This design was run with modified .lib files in place of the original ASAP7 PDK's. Gate delays, capacitances and power were changed (see the excerpt below), so these are not the results of the original ASAP7. The PDK's .lef, .gds and wire RC files are unchanged.

[src/rtl/fp_buf_pkg.sv]
// fp_buf_pkg -- shared definitions for the fp_pipe_buf elastic buffer.
//   MANT_W_DEF / EXP_W_DEF : default mantissa / exponent widths
//   DEPTH_MAX              : largest supported number of stages
//   fp_word_t              : packed {sign, exponent, mantissa} at default widths
//   occ_width()            : bit width needed to count 0..depth full stages
package fp_buf_pkg;

   localparam int MANT_W_DEF = 24;
   localparam int EXP_W_DEF  = 8;
   localparam int DEPTH_MAX  = 8;

   typedef struct packed {
      logic                 sign;
      logic [EXP_W_DEF-1:0]  expo;
      logic [MANT_W_DEF-1:0] mant;
   } fp_word_t;

   function automatic int occ_width(input int depth);
      return $clog2(depth + 1);
   endfunction

endpackage

[src/rtl/fp_buf_stage.sv]
// fp_buf_stage -- one valid+data register of the elastic buffer.
//   clk, rst_n : clock, asynchronous active-low reset
//   flush      : synchronous clear of the valid bit
//   adv        : this stage may load from upstream at the next edge
//   up_valid   : upstream stage (or buffer input) holds a word
//   up_data    : upstream word {sign, exponent, mantissa}
//   valid      : this stage holds a word
//   data       : word held by this stage
module fp_buf_stage #(
   parameter int W = 33
) (
   input  logic         clk,
   input  logic         rst_n,
   input  logic         flush,
   input  logic         adv,
   input  logic         up_valid,
   input  logic [W-1:0] up_data,
   output logic         valid,
   output logic [W-1:0] data
);

   always_ff @(posedge clk or negedge rst_n) begin
      if (!rst_n) begin
         valid <= 1'b0;
      end else if (flush) begin
         valid <= 1'b0;
      end else if (adv) begin
         valid <= up_valid;
      end
   end

   // Data only moves when a real word arrives; an emptied stage keeps its
   // old contents, which downstream ignores because valid is low.
   always_ff @(posedge clk or negedge rst_n) begin
      if (!rst_n) begin
         data <= '0;
      end else if (adv && up_valid) begin
         data <= up_data;
      end
   end

endmodule

[src/rtl/fp_pipe_buf.sv]
// fp_pipe_buf -- elastic valid/ready pipeline buffer for {sign, exp, mant}
// floating-point words, DEPTH register stages with bubble collapsing.
//   CLK, RST_N           : clock, asynchronous active-low reset
//   FLUSH                : synchronous clear of every stage
//   IN_VALID / IN_READY  : upstream handshake, ZS/ZEN/ZN input word
//   OUT_VALID / OUT_READY: downstream handshake, ZS1/ZEN1/ZN1 output word
//   OCCUPANCY            : number of full stages
//   STALL_CNT            : saturating count of stalled output cycles,
//                          present only when FP_PIPE_BUF_STALL_CNT_EN is defined
module fp_pipe_buf
   import fp_buf_pkg::*;
#(
   parameter int MANT_W = MANT_W_DEF,
   parameter int EXP_W  = EXP_W_DEF,
   parameter int DEPTH  = 2
) (
   input  logic                         CLK,
   input  logic                         RST_N,
   input  logic                         FLUSH,
   input  logic                         IN_VALID,
   output logic                         IN_READY,
   input  logic [MANT_W-1:0]            ZN,
   input  logic [EXP_W-1:0]             ZEN,
   input  logic                         ZS,
   output logic                         OUT_VALID,
   input  logic                         OUT_READY,
   output logic [MANT_W-1:0]            ZN1,
   output logic [EXP_W-1:0]             ZEN1,
   output logic                         ZS1,
   output logic [occ_width(DEPTH)-1:0]  OCCUPANCY
`ifdef FP_PIPE_BUF_STALL_CNT_EN
   ,
   output logic [15:0]                  STALL_CNT
`endif
);

   localparam int W     = 1 + EXP_W + MANT_W;
   localparam int OCC_W = occ_width(DEPTH);

   logic [DEPTH-1:0] vld;
   logic [DEPTH-1:0] adv;
   logic [W-1:0]     data [DEPTH];
   logic             in_fire;
   logic             out_fire;

   // A stage may advance if it is empty or everything below it can move;
   // evaluated tail-first so an empty slot anywhere lets the words above it
   // collapse into it.
   always_comb begin
      adv            = '0;
      adv[DEPTH-1]   = !vld[DEPTH-1] | OUT_READY;
      for (int k = DEPTH - 2; k >= 0; k--) begin
         adv[k] = !vld[k] | adv[k+1];
      end
   end

   for (genvar k = 0; k < DEPTH; k++) begin : g_stage
      logic         up_vld;
      logic [W-1:0] up_dat;
      if (k == 0) begin : g_head
         assign up_vld = IN_VALID;
         assign up_dat = {ZS, ZEN, ZN};
      end else begin : g_body
         assign up_vld = vld[k-1];
         assign up_dat = data[k-1];
      end
      fp_buf_stage #(.W(W)) u_stage (
         .clk      (CLK),
         .rst_n    (RST_N),
         .flush    (FLUSH),
         .adv      (adv[k]),
         .up_valid (up_vld),
         .up_data  (up_dat),
         .valid    (vld[k]),
         .data     (data[k])
      );
   end

   // RST_N gates ready so upstream sees no acceptance while reset is held.
   assign IN_READY          = adv[0] & !FLUSH & RST_N;
   assign OUT_VALID         = vld[DEPTH-1];
   assign {ZS1, ZEN1, ZN1}  = data[DEPTH-1];

   assign in_fire  = IN_VALID & IN_READY;
   assign out_fire = OUT_VALID & OUT_READY;

   // Running count tracks popcount(vld): words enter only through stage 0
   // and leave only through the last stage.
   always_ff @(posedge CLK or negedge RST_N) begin
      if (!RST_N) begin
         OCCUPANCY <= '0;
      end else if (FLUSH) begin
         OCCUPANCY <= '0;
      end else if (in_fire && !out_fire) begin
         OCCUPANCY <= OCCUPANCY + OCC_W'(1);
      end else if (!in_fire && out_fire) begin
         OCCUPANCY <= OCCUPANCY - OCC_W'(1);
      end
   end

`ifdef FP_PIPE_BUF_STALL_CNT_EN
   always_ff @(posedge CLK or negedge RST_N) begin
      if (!RST_N) begin
         STALL_CNT <= '0;
      end else if (FLUSH) begin
         STALL_CNT <= '0;
      end else if (OUT_VALID && !OUT_READY && (STALL_CNT != 16'hFFFF)) begin
         STALL_CNT <= STALL_CNT + 16'd1;
      end
   end
`endif

endmodule

[config.mk]
export PLATFORM = asap7
export DESIGN_NAME = fp_pipe_buf
export DESIGN_NICKNAME = d
export VERILOG_FILES = /design/src/rtl/fp_buf_pkg.sv /design/src/rtl/fp_buf_stage.sv /design/src/rtl/fp_pipe_buf.sv
export SDC_FILE = /design/constraint.sdc
export NUM_CORES = 1
export LEC_CHECK = 0
export ABC_CLOCK_PERIOD_IN_PS = 274
export BUFFER_PORTS_ARGS = -buffer_cell BUFx4_ASAP7_75t_R
export CORE_MARGIN = 1
export CORE_UTILIZATION = 57
export CORNER = TC
export CTS_BUF_LIST = BUFx4_ASAP7_75t_R BUFx8_ASAP7_75t_R
export CTS_CLUSTER_DIAMETER = 40
export CTS_CLUSTER_SIZE = 40
export DETAILED_ROUTE_END_ITERATION = 6
export PLACE_DENSITY = 0.82
export SLEW_MARGIN = 20
export SYNTH_ARGS = -nofsm -noshare
export SYNTH_HDL_FRONTEND = slang
export SYNTH_SLANG_ARGS = --single-unit
export TC_NLDM_LIB_FILES = /design/modified/asap7sc7p5t_AO_RVT_TT_nldm_211120.lib /design/modified/asap7sc7p5t_INVBUF_RVT_TT_nldm_220122.lib /design/modified/asap7sc7p5t_OA_RVT_TT_nldm_211120.lib /design/modified/asap7sc7p5t_SIMPLE_RVT_TT_nldm_211120.lib /design/modified/asap7sc7p5t_SEQ_RVT_TT_nldm_220123.lib
export TNS_END_PERCENT = 10
[constraint.sdc]
# times in ps, capacitances in fF
create_clock -name CLK -period 274 [get_ports CLK]
set_clock_uncertainty 20 [all_clocks]
set_input_delay 27.4 -clock CLK [delete_from_list [all_inputs] [get_ports CLK]]
set_output_delay 27.4 -clock CLK [all_outputs]
set_load 1 [all_outputs]
[asap7_excerpts/config.mk]
# Some lines of asap7/config.mk
# The design's config.mk overrides what is set with ?=.
export DONT_USE_CELLS          = *x1p*_ASAP7* *xp*_ASAP7*
export DONT_USE_CELLS          += SDF* ICG*
export IO_PLACER_H             ?= M4
export IO_PLACER_V             ?= M5
export MIN_ROUTING_LAYER       ?= M2
export MIN_CLK_ROUTING_LAYER   ?= M4
export MAX_ROUTING_LAYER       ?= M7
[asap7_excerpts/tech.lef]
# Some lines of asap7/lef/asap7_tech_1x_201209.lef
LAYER M1
  TYPE ROUTING ;
  DIRECTION VERTICAL ;
  PITCH 0.036 ;
  WIDTH 0.018 ;
END M1
LAYER M2
  TYPE ROUTING ;
  DIRECTION HORIZONTAL ;
  WIDTH 0.018 ;
  PITCH 0.045 0.036 ;
END M2
LAYER M3
  TYPE ROUTING ;
  DIRECTION VERTICAL ;
  PITCH 0.036 ;
  WIDTH 0.018 ;
END M3
LAYER M4
  TYPE ROUTING ;
  DIRECTION HORIZONTAL ;
  PITCH 0.048 ;
  WIDTH 0.024 ;
END M4
LAYER M5
  TYPE ROUTING ;
  DIRECTION VERTICAL ;
  PITCH 0.048 ;
  WIDTH 0.024 ;
END M5
LAYER M6
  TYPE ROUTING ;
  DIRECTION HORIZONTAL ;
  PITCH 0.064 ;
  WIDTH 0.032 ;
END M6
LAYER M7
  TYPE ROUTING ;
  DIRECTION VERTICAL ;
  PITCH 0.064 ;
  WIDTH 0.032 ;
  TYPE ROUTING ;
  DIRECTION VERTICAL ;
END M7
# Some lines of asap7/lef/asap7sc7p5t_28_R_1x_220121a.lef
SITE asap7sc7p5t
  CLASS CORE ;
  SIZE 0.054 BY 0.270 ;
END asap7sc7p5t
[asap7_excerpts/setRC.tcl]
# Some lines of asap7/setRC.tcl
# kohm/um and fF/um, for estimates until the routed wires are extracted.
set_layer_rc -layer M2 -resistance 4.62311E-02 -capacitance 1.84542E-01
set_layer_rc -layer M3 -resistance 3.63251E-02 -capacitance 1.53955E-01
set_layer_rc -layer M4 -resistance 2.03083E-02 -capacitance 1.89434E-01
set_layer_rc -layer M5 -resistance 1.93005E-02 -capacitance 1.71593E-01
set_layer_rc -layer M6 -resistance 1.18619E-02 -capacitance 1.76146E-01
set_layer_rc -layer M7 -resistance 1.25311E-02 -capacitance 1.47030E-01
set_wire_rc -signal -resistance 3.23151E-02 -capacitance 1.73323E-01
set_wire_rc -clock -resistance 5.13971E-02 -capacitance 1.44549E-01
[asap7_excerpts/modified/cells.lib]
/* Modified .lib (not the original ASAP7 values) */
/* An excerpt, not the whole library; the values are the modified ones that the flow read. It holds,
   for a selection of cell families, the type with the most total area after synthesis. It also
   covers part of the worst setup path after synthesis. Some of that path's arcs have their delay
   table, with only the index points near the path's slews and loads. Where several tables fit an
   arc's edges, the slowest sets its delay; tables that set no delay on this path are left out.
   Further tables are examples, with their first few index points only. Units and nominal
   conditions, the same in each file, are given once. Everything else is left out. */
/* /design/modified/asap7sc7p5t_AO_RVT_TT_nldm_211120.lib (modified) */
library (asap7sc7p5t_AO_RVT_TT_nldm_211120) {
  delay_model : table_lookup;
  capacitive_load_unit (1,ff);
  leakage_power_unit : "1pW";
  time_unit : "1ps";
  voltage_unit : "1V";
  input_threshold_pct_fall : 50;
  input_threshold_pct_rise : 50;
  nom_voltage : 0.7;
  output_threshold_pct_fall : 50;
  output_threshold_pct_rise : 50;
  slew_lower_threshold_pct_fall : 10;
  slew_lower_threshold_pct_rise : 10;
  slew_upper_threshold_pct_fall : 90;
  slew_upper_threshold_pct_rise : 90;
  lu_table_template (delay_template_7x7_x1) {
    variable_1 : input_net_transition;
    variable_2 : total_output_net_capacitance;
  }
  cell (AO21x1_ASAP7_75t_R) {
    area : 0.08748;
    leakage_power () {
      value : 219.613;
    }
    pin (Y) {
      direction : output;
      function : "(A1 * A2) + (B)";
    }
    pin (A1) {
      direction : input;
      capacitance : 0.505983;
    }
    pin (A2) {
      direction : input;
      capacitance : 0.518718;
    }
    pin (B) {
      direction : input;
      capacitance : 0.519371;
    }
  }
  cell (AO21x2_ASAP7_75t_R) {
    area : 0.10206;
    pin (Y) {
      direction : output;
      function : "(A1 * A2) + (B)";
      timing () {
        related_pin : "B";
        timing_sense : positive_unate;
        timing_type : combinational;
        when : "(!A1 * A2)";
        cell_rise (delay_template_7x7_x1) {
          index_1 ("10, 20, 40");
          index_2 ("1.44, 2.88, 5.76");
          values ( \
            "18.3198, 21.7789, 28.0366", \
            "21.7273, 25.1587, 31.4516", \
            "27.0607, 30.4628, 36.9265" \
          );
        }
      }
    }
    pin (A1) {
      direction : input;
      capacitance : 0.506268;
    }
    pin (A2) {
      direction : input;
      capacitance : 0.520338;
    }
    pin (B) {
      direction : input;
      capacitance : 0.520926;
    }
  }
}
/* /design/modified/asap7sc7p5t_INVBUF_RVT_TT_nldm_220122.lib (modified) */
library (asap7sc7p5t_INVBUF_RVT_TT_nldm_211120) {
  lu_table_template (delay_template_7x7_x1) {
    variable_1 : input_net_transition;
    variable_2 : total_output_net_capacitance;
  }
  cell (BUFx12f_ASAP7_75t_R) {
    area : 0.26244;
    leakage_power () {
      value : 941.327;
    }
    pin (Y) {
      direction : output;
      function : "A";
      timing () {
        related_pin : "A";
        timing_sense : positive_unate;
        timing_type : combinational;
        cell_fall (delay_template_7x7_x1) {
          index_1 ("5, 10, 20");
          index_2 ("5.76, 11.52, 23.04");
          values ( \
            "15.7655, 18.0552, 21.8747", \
            "17.5778, 19.8737, 23.7119", \
            "20.9738, 23.2613, 27.073" \
          );
        }
      }
    }
    pin (A) {
      direction : input;
      capacitance : 1.96802;
    }
  }
  cell (INVx1_ASAP7_75t_R) {
    area : 0.04374;
    leakage_power () {
      value : 76.2266;
    }
    pin (Y) {
      direction : output;
      function : "!A";
      timing () {
        related_pin : "A";
        timing_sense : negative_unate;
        timing_type : combinational;
        cell_rise (delay_template_7x7_x1) {
          index_1 ("5, 10");
          index_2 ("0.72, 1.44");
          values ( \
            "4.14429, 5.90475", \
            "5.21962, 6.96954" \
          );
        }
      }
    }
    pin (A) {
      direction : input;
      capacitance : 0.644725;
    }
  }
}
/* /design/modified/asap7sc7p5t_OA_RVT_TT_nldm_211120.lib (modified) */
library (asap7sc7p5t_OA_RVT_TT_nldm_211120) {
  lu_table_template (delay_template_7x7_x1) {
    variable_1 : input_net_transition;
    variable_2 : total_output_net_capacitance;
  }
  power_lut_template (power_template_7x7_x1) {
    variable_1 : input_transition_time;
    variable_2 : total_output_net_capacitance;
  }
  cell (OA21x2_ASAP7_75t_R) {
    area : 0.10206;
    leakage_power () {
      value : 272.068;
    }
    pin (Y) {
      direction : output;
      function : "(A1 * B) + (A2 * B)";
      timing () {
        related_pin : "A1";
        timing_sense : positive_unate;
        timing_type : combinational;
        cell_rise (delay_template_7x7_x1) {
          index_1 ("5, 10, 20");
          index_2 ("1.44, 2.88, 5.76");
          values ( \
            "16.8279, 19.7702, 24.8769", \
            "18.0413, 20.9815, 26.0819", \
            "20.6822, 23.5778, 28.6872" \
          );
        }
      }
      internal_power () {
        related_pin : "B";
        when : "(!A1 * A2)";
        rise_power (power_template_7x7_x1) {
          index_1 ("5, 10");
          index_2 ("1.44, 2.88, 5.76");
          values ( \
            "0.164767, 0.172729, 0.180807", \
            "0.161254, 0.168976, 0.177261" \
          );
        }
      }
    }
    pin (A1) {
      direction : input;
      capacitance : 0.560231;
    }
    pin (A2) {
      direction : input;
      capacitance : 0.59074;
    }
    pin (B) {
      direction : input;
      capacitance : 0.578381;
    }
  }
}
/* /design/modified/asap7sc7p5t_SIMPLE_RVT_TT_nldm_211120.lib (modified) */
library (asap7sc7p5t_SIMPLE_RVT_TT_nldm_211120) {
  lu_table_template (delay_template_7x7_x1) {
    variable_1 : input_net_transition;
    variable_2 : total_output_net_capacitance;
  }
  power_lut_template (power_template_7x7_x1) {
    variable_1 : input_transition_time;
    variable_2 : total_output_net_capacitance;
  }
  cell (AND2x4_ASAP7_75t_R) {
    area : 0.1458;
    leakage_power () {
      value : 482.313;
    }
    pin (Y) {
      direction : output;
      function : "(A * B)";
      timing () {
        related_pin : "B";
        timing_sense : positive_unate;
        timing_type : combinational;
        cell_fall (delay_template_7x7_x1) {
          index_1 ("10, 20");
          index_2 ("2.88, 5.76, 11.52");
          values ( \
            "16.9601, 19.5657, 24.0389", \
            "20.0475, 22.6475, 26.9958" \
          );
        }
      }
    }
    pin (A) {
      direction : input;
      capacitance : 0.869397;
    }
    pin (B) {
      direction : input;
      capacitance : 0.838454;
    }
  }
  cell (NAND2x1_ASAP7_75t_R) {
    area : 0.08748;
    leakage_power () {
      value : 97.622;
    }
    pin (Y) {
      direction : output;
      function : "(!A) + (!B)";
      timing () {
        related_pin : "A";
        timing_sense : negative_unate;
        timing_type : combinational;
        cell_rise (delay_template_7x7_x1) {
          index_1 ("5, 10");
          index_2 ("0.72, 1.44");
          values ( \
            "7.67905, 9.87256", \
            "8.94845, 11.214" \
          );
        }
      }
      internal_power () {
        related_pin : "B";
        rise_power (power_template_7x7_x1) {
          index_1 ("5, 10");
          index_2 ("0.72, 1.44, 2.88");
          values ( \
            "0.236552, 0.245962, 0.253583", \
            "0.227246, 0.234618, 0.243146" \
          );
        }
      }
    }
    pin (A) {
      direction : input;
      capacitance : 0.772343;
    }
    pin (B) {
      direction : input;
      capacitance : 0.772458;
    }
  }
  cell (NOR2x1_ASAP7_75t_R) {
    area : 0.08748;
    leakage_power () {
      value : 129.659;
    }
    pin (Y) {
      direction : output;
      function : "(!A * !B)";
      timing () {
        related_pin : "B";
        timing_sense : negative_unate;
        timing_type : combinational;
        cell_rise (delay_template_7x7_x1) {
          index_1 ("10, 20");
          index_2 ("0.72, 1.44, 2.88");
          values ( \
            "9.22778, 12.0929, 17.4538", \
            "11.664, 15.0339, 20.5419" \
          );
        }
      }
    }
    pin (A) {
      direction : input;
      capacitance : 1.08147;
    }
    pin (B) {
      direction : input;
      capacitance : 1.09855;
    }
  }
  cell (OR3x1_ASAP7_75t_R) {
    area : 0.08748;
    leakage_power () {
      value : 109.653;
    }
    pin (Y) {
      direction : output;
      function : "(A) + (B) + (C)";
      timing () {
        related_pin : "B";
        timing_sense : positive_unate;
        timing_type : combinational;
        cell_fall (delay_template_7x7_x1) {
          index_1 ("20, 40");
          index_2 ("1.44, 2.88, 5.76");
          values ( \
            "29.7158, 34.8193, 43.6726", \
            "33.6064, 38.7519, 47.6339" \
          );
        }
      }
    }
    pin (A) {
      direction : input;
      capacitance : 0.496868;
    }
    pin (B) {
      direction : input;
      capacitance : 0.464572;
    }
    pin (C) {
      direction : input;
      capacitance : 0.464812;
    }
  }
  cell (TIEHIx1_ASAP7_75t_R) {
    area : 0.04374;
    leakage_power () {
      value : 1.01713;
    }
    pin (H) {
      direction : output;
      function : "1";
    }
  }
}
/* /design/modified/asap7sc7p5t_SEQ_RVT_TT_nldm_220123.lib (modified) */
library (asap7sc7p5t_SEQ_RVT_TT_nldm_220123) {
  lu_table_template (delay_template_7x7) {
    variable_1 : input_net_transition;
    variable_2 : total_output_net_capacitance;
  }
  power_lut_template (passive_power_template_7x1) {
    variable_1 : input_transition_time;
  }
  cell (DFFASRHQNx1_ASAP7_75t_R) {
    area : 0.37908;
    leakage_power () {
      value : 522.285;
    }
    pin (QN) {
      direction : output;
      function : "IQN";
      timing () {
        related_pin : "CLK";
        timing_sense : non_unate;
        timing_type : rising_edge;
        cell_fall (delay_template_7x7) {
          index_1 ("5, 10");
          index_2 ("2.88, 5.76");
          values ( \
            "65.1996, 78.2259", \
            "66.877, 79.9033" \
          );
        }
      }
    }
    pin (CLK) {
      direction : input;
      capacitance : 0.342545;
      internal_power () {
        when : "(!D * !RESETN * !SETN * !QN)";
        rise_power (passive_power_template_7x1) {
          index_1 ("5, 10, 20");
          values ( \
            "0.307066, 0.303724, 0.298112" \
          );
        }
      }
    }
    pin (D) {
      direction : input;
      capacitance : 0.415642;
    }
    pin (RESETN) {
      direction : input;
      capacitance : 0.547445;
    }
    pin (SETN) {
      direction : input;
      capacitance : 0.798793;
    }
    ff (IQN,IQNN) {
      clear : "!SETN";
      clocked_on : "CLK";
      next_state : "!D";
      preset : "!RESETN";
    }
  }
}
# results with the modified .lib
After elaboration in Yosys (flattened, before gate mapping)
Index checks and enable logic that the tools add are counted.
- register bits after elaboration: 70
- input port bits: 38
- output and inout port bits: 37
- word-level logic and storage cells: 32
- add/subtract/negate cells: 2
- multiplexer cells: 7
- bitwise gates (word level): 6
- reductions and logical operators: 12
- operators by type and width (cell ; count):
    $mux W2 ; 3
    $logic_not A1 Y1 ; 5
    $and A1 B1 Y1 ; 4
    $logic_and A1 B1 Y1 ; 4
    $mux W1 ; 4
    $reduce_bool A2 Y1 ; 2
    $reduce_bool A3 Y1 ; 1
    $add A2 B1 Y2 const B ; 1
    $or A1 B1 Y1 ; 2
    $sub A2 B1 Y2 const B ; 1

Logic depth before layout (Yosys ltp)
- word-level depth: 11
- mapped depth: 6
- gate-level depth less buffers: 4

By module
A second synthesis with hierarchy kept.
- cells, all modules: 330
- area total of the unflattened synthesis: 50.214 µm²
- modules (own cells, without submodules) (module ; instances ; cells an instance ; area an instance (µm²) ; sequential area each (µm²)):
    fp_buf_stage ; 2 ; 150 ; 23.474 ; 12.889
    fp_pipe_buf ; 1 ; 30 ; 3.266 ; 0.758

Worst setup path after synthesis
OpenSTA, ideal clock, no wires.
- kind: register to register
- start point: reg g_stage[1].u_stage.valid
- end point: reg g_stage[0].u_stage.data[0]
- setup time: 18.1 ps
- arrival time: 185.9 ps
- data required time: 235.9 ps
- setup slack: 50.0 ps
- stages on the path, launching flop included: 7
- buffers on the path: 2
- period minus slack after synthesis: 224.0 ps
- cells stage by stage: DFFASRHQNx1 > OR3x1 > AND2x4 > BUFx12f > BUFx12f > NOR2x1 > AO21x2
- cells in the longest elaborated chain, start to end: 4
- ends and longest elaborated chain (what ; line ; RTL):
    start, declared ; fp_buf_stage.sv:18 ; output logic valid,
    start signal, assigned ; fp_buf_stage.sv:28 ; valid <= up_valid;
    $logic_not A1 Y1 ; fp_pipe_buf.sv:51 ; adv[DEPTH-1] = !vld[DEPTH-1] | OUT_READY;
    $or A1 B1 Y1 ; fp_pipe_buf.sv:51 ;
    $or A1 B1 Y1 ; fp_pipe_buf.sv:53 ; adv[k] = !vld[k] | adv[k+1];
    $logic_and A1 B1 Y1 ; fp_buf_stage.sv:37 ; end else if (adv && up_valid) begin
    end signal, assigned ; fp_buf_stage.sv:38 ; data <= up_data;
    end, declared ; fp_buf_stage.sv:19 ; output logic [W-1:0] data
Every way passes these cells.
A chain may end at the register's enable or synchronous reset.

Worst setup path in the final report
- start point: reg g_stage[0].u_stage.valid
- end point: out IN_READY
- cells in the longest elaborated chain, start to end: 4
- ends and longest elaborated chain (what ; line ; RTL):
    start, declared ; fp_buf_stage.sv:18 ;
    start signal, assigned ; fp_buf_stage.sv:28 ;
    $logic_not A1 Y1 ; fp_pipe_buf.sv:53 ;
    $or A1 B1 Y1 ; fp_pipe_buf.sv:53 ;
    $and A1 B1 Y1 (2 in a row) ; fp_pipe_buf.sv:80 ; assign IN_READY = adv[0] & !FLUSH & RST_N;
    end, declared ; fp_pipe_buf.sv:21 ; output logic IN_READY,
Every way passes these cells.

Use of the excerpt's cells after synthesis
- cells by type (library cell ; count ; area of all instances (µm²)):
    DFFASRHQNx1 ; 70 ; 26.536
    OA21x2 ; 37 ; 3.776
    NAND2x1 ; 36 ; 3.149
    NOR2x1 ; 35 ; 3.062
    AO21x1 ; 26 ; 2.274
    INVx1 ; 40 ; 1.750
    AO21x2 ; 7 ; 0.714
    BUFx12f ; 2 ; 0.525
    OR3x1 ; 3 ; 0.262
    AND2x4 ; 1 ; 0.146
    TIEHIx1 ; 1 ; 0.044
    other types (13) ; 21 ; 2.289
    all cells ; 279 ; 44.527

Worst setup path after synthesis, arc by arc
OpenSTA, ideal clock, no wires.
- kind: register to register
- clock arrival at the launching flip-flop: 0.0 ps
- arcs (library cell ; pins ; edges ; input transition (ps) ; output load (fF) ; cell delay (ps)):
    DFFASRHQNx1 ; CLK to QN ; rise to fall ; 0.0 ; 3.25 ; 65.2
    OR3x1 ; B to Y ; fall to fall ; 39.3 ; 2.17 ; 36.1
    AND2x4 ; B to Y ; fall to fall ; 18.9 ; 3.65 ; 20.4
    BUFx12f ; A to Y ; fall to fall ; 9.4 ; 11.57 ; 19.7
    BUFx12f ; A to Y ; fall to fall ; 11.9 ; 9.23 ; 19.6
    NOR2x1 ; B to Y ; fall to rise ; 10.5 ; 0.51 ; 8.5
    AO21x2 ; B to Y ; rise to rise ; 11.8 ; 0.42 ; 16.5
- arrival time: 185.9 ps
- data required time: 235.9 ps
- setup slack: 50.0 ps

# results with the modified .lib
==> results by group <==
Run status
  – Status: finished, final reports clean

Route
  – Antenna-violating nets left: 0
  – Violation count after the first detailed-route iteration: about 120
  – Vias/cell: 5.63
  – Vias: ~3200
  – Wire length per cell: between 1 and 1.5 µm
  – # DRC: 0
  – First-pass detailed-route iteration total: 3
  – Routed WL: 834 µm

CTS
  – # hold bufs at CTS: 76
  – Root buffer cell: BUFx4
  – Setup Buffers After CTS: 0
  – TritonCTS clock tree: built
  – Htree depth: 3
  – Bufs on Longest Clock Path: 2
  – Clk slew on worst S/H paths: about 19 ps
  – Worst-Skew Late Latency: ~58 ps
  – Resize count post-CTS: 0
  – Sink Count: 70
  – CTS Buf Count: 9

Yosys
  – Post-Syn Area: ~45 µm²
  – Xor/xnor share of the synthesized area: 0
  – Ranking of synthesized cells by area: DFFASRHQNx1 60%, OA21x2 8.5%, NAND2x1 7.1%, NOR2x1 6.9%, AO21x1 5.1%
  – Post-synthesis compound-gate area fraction: 0.170
  – Largest family of logic cells by synthesized area: compound AO/OA/AOI/OAI gates
  – Adder-Cell Fraction of Synth Area: 0
  – Mean Syn Cell Area: between 0.15 and 0.2 µm²
  – #FFs+latches synth: 70
  – Post-synth top flop: DFFASRHQNx1
  – Simple-gate area share of the yosys netlist: 0.155
  – Unique masters post-synth: 24
  – Yosys Warn Count: 1
  – Async SR Flop Fraction: 1.00
  – Post-synth top cells: 70 x DFFASRHQNx1, 40 x INVx1, 37 x OA21x2
  – Top cell type's share of synthesized area: 0.596
  – Yosys top cell by area: DFFASRHQNx1
  – Seq/Total Area, Yosys: 0.596
  – Top-count cell post-synth: DFFASRHQNx1
  – Post-synthesis instance total: around 280

Timing
  – Final Hold Fails: 0
  – Slew HR: 0.555
  – RSZ-0062 raised after global routing: no
  – Tmin final: 252 ps
  – Setup TNS: 0 ps
  – Max Slew Vio Count: 0
  – Worst-Margin Slew: roughly 140 ps
  – Setup-failing EPs final: 0
  – Final period util: 0.920
  – Max Fclk: a little under 4000 MHz

GRT
  – Largest net degree at the start of global routing: 63
  – GR Util M3: 0.186
  – GRT busiest layer: M2
  – Grt M2 use: 0.194
  – Number of global-route vias before repair: between 3000 and 4000
  – GR Util All Layers: 0.0909
  – First-pass GRT wire length: around 1400 µm
  – Global routing usage on M4: 0.0294
  – Total grt overflow: 0

Place
  – HPWL Detailed: 552 µm
  – Port Buffer Count: 74
  – Placed cell count: 480
  – DP Area: between 50 and 60 µm²
  – Placer congestion estimate: between 0.5 and 0.6

Power
  – Switch share: 0.251
  – P_int: 536 µW
  – Power density cells: around 11000 mW/mm²
  – Tot Pwr: 716 µW
  – VDD IR max: 3.03 mV
  – Comb pwr share: 0.256
  – Lkg Pwr: approximately 62 nW
  – NetSw: 180 µW
  – Clock network fraction of design power: 0.232
  – Seq pwr share: 0.512

Die
  – I/O pins: 75
  – DIE AREA: around 120 µm²
  – Core area: around 76 µm²
  – Starting Density: 0.586
  – Die W: 10.8 µm
  – # rows: 32
  – Die H: roughly 11 µm

Setup path
  – Cell count of the worst reg-to-reg path: 5
  – Worst Setup End Kind: output port
  – Slowest cell on crit path: DFFASRHQNx1
  – Startpoint types: flip-flop
  – Worst Path Arrival: between 200 and 250 ps
  – Delay of the slowest cell on the worst path: around 68 ps
  – Worst path cell trace: OR3x1, AND3x1, BUFx4
  – Worst Path Required: ~230 ps
  – Worst Path Max Fanout: 3
  – Critical path type: reg2out

Layout
  – Nets: 541
  – Post-Layout Cell Count: 572
  – N_diodes: 0
  – Design Area, Final: 63.2 µm²
  – Share of layout cells above drive strength 1: 0.439
  – Post-layout util: 0.832
  – P&R area growth vs syn: 42.0%

Flow run
  – Max-cap violations: 0

Min path
  – Hold Path Depth: 5
  – Class of the worst hold path: in2reg
## layer usage
metal | wire [µm] | vias to the layer above
M1 | - | 1249
M2 | 298 | 1719
M3 | 424 | 200
M4 | 72 | 52
M5 | 39 | 0
M6 | 0 | 0
M7 | 0 | -
## state kept, by name, indices dropped and copies added, names as in the netlist
name / count
g_stage.u_stage.data: 66
OCCUPANCY: 2
g_stage.u_stage.valid: 2
## cell usage in the layout (no fill, tap or decap)
cell type	instances
INVx3	1
NOR2x1	35
OR2x2	1
AND2x2	1
OA21x2	37
BUFx8	1
TIEHIx1	70
AOI21x1	1
OA211x2	1
OR3x1	3
AO21x1	26
AOI211x1	1
AND2x4	1
OAI22x1	1
AND3x1	1
BUFx4	85
AO21x2	7
INVx1	40
DFFASRHQNx1	70
INVx2	3
OAI21x1	1
OA33x2	1
BUFx6f	4
BUFx2	76
BUFx3	4
NAND2x1	36
## power groups by stage
stage | combinational [mW] | clock, mW | sequential (mW)
after floorplan | 0.101 | 0 | 0.372
after global placement | 0.164 | 0 | 0.373
after detailed placement | 0.167 | 0 | 0.374
after CTS | 0.183 | 0.167 | 0.367
after global routing | 0.193 | 0.177 | 0.369
final | 0.183 | 0.166 | 0.367
## metrics by stage
step	hold WS, ps	worst slack (ps)
4_1_cts	1.01	23.1
2_1_floorplan	-13.1	50.0
6_report	3.66	21.9
3_5_place_dp	10.7	35.7
3_3_place_gp	10.6	42.1
5_1_grt	1.21	18.1
## logic make-up after synthesis
| family | count (synthesis) |
|---|---|
| DFF | 70 |
| and+or+nand+nor | 78 |
| buffers and inverters | 54 |
| other | 1 |
| AOI/OAI and AO/OA | 76 |
## cell type report
type                       instances  area [µm²]
tap                               64        1.87
sequential                        70        26.5
tie                               70        3.06
inverter                          40        1.75
fill                             333        12.8
clock buffer                      12        1.30
multi-input combinational        154        14.5
clock inverter                     4       0.248
timing repair buffer             158        14.0
## worst paths after layout
path | start | to | slack, ps
setup / recovery | g_stage[0].u_stage.valid | IN_READY | 22
hold / removal | FLUSH | OCCUPANCY[1] | 4
setup reg to reg | g_stage[0].u_stage.valid | g_stage[0].u_stage.data[13] | 23
hold reg to reg | g_stage[0].u_stage.data[2] | g_stage[1].u_stage.data[2] | 40
max in group asynchronous | RST_N | g_stage[0].u_stage.data[24] | 157
min in group asynchronous | RST_N | g_stage[0].u_stage.data[7] | 14
## worst max-delay path, delay by kind of cell (launching register included)
kind,cells,cell delay [ps]
simple gates,2,56
flops,1,68
buf+inv,1,25
(Power assumes the default switching activity.)
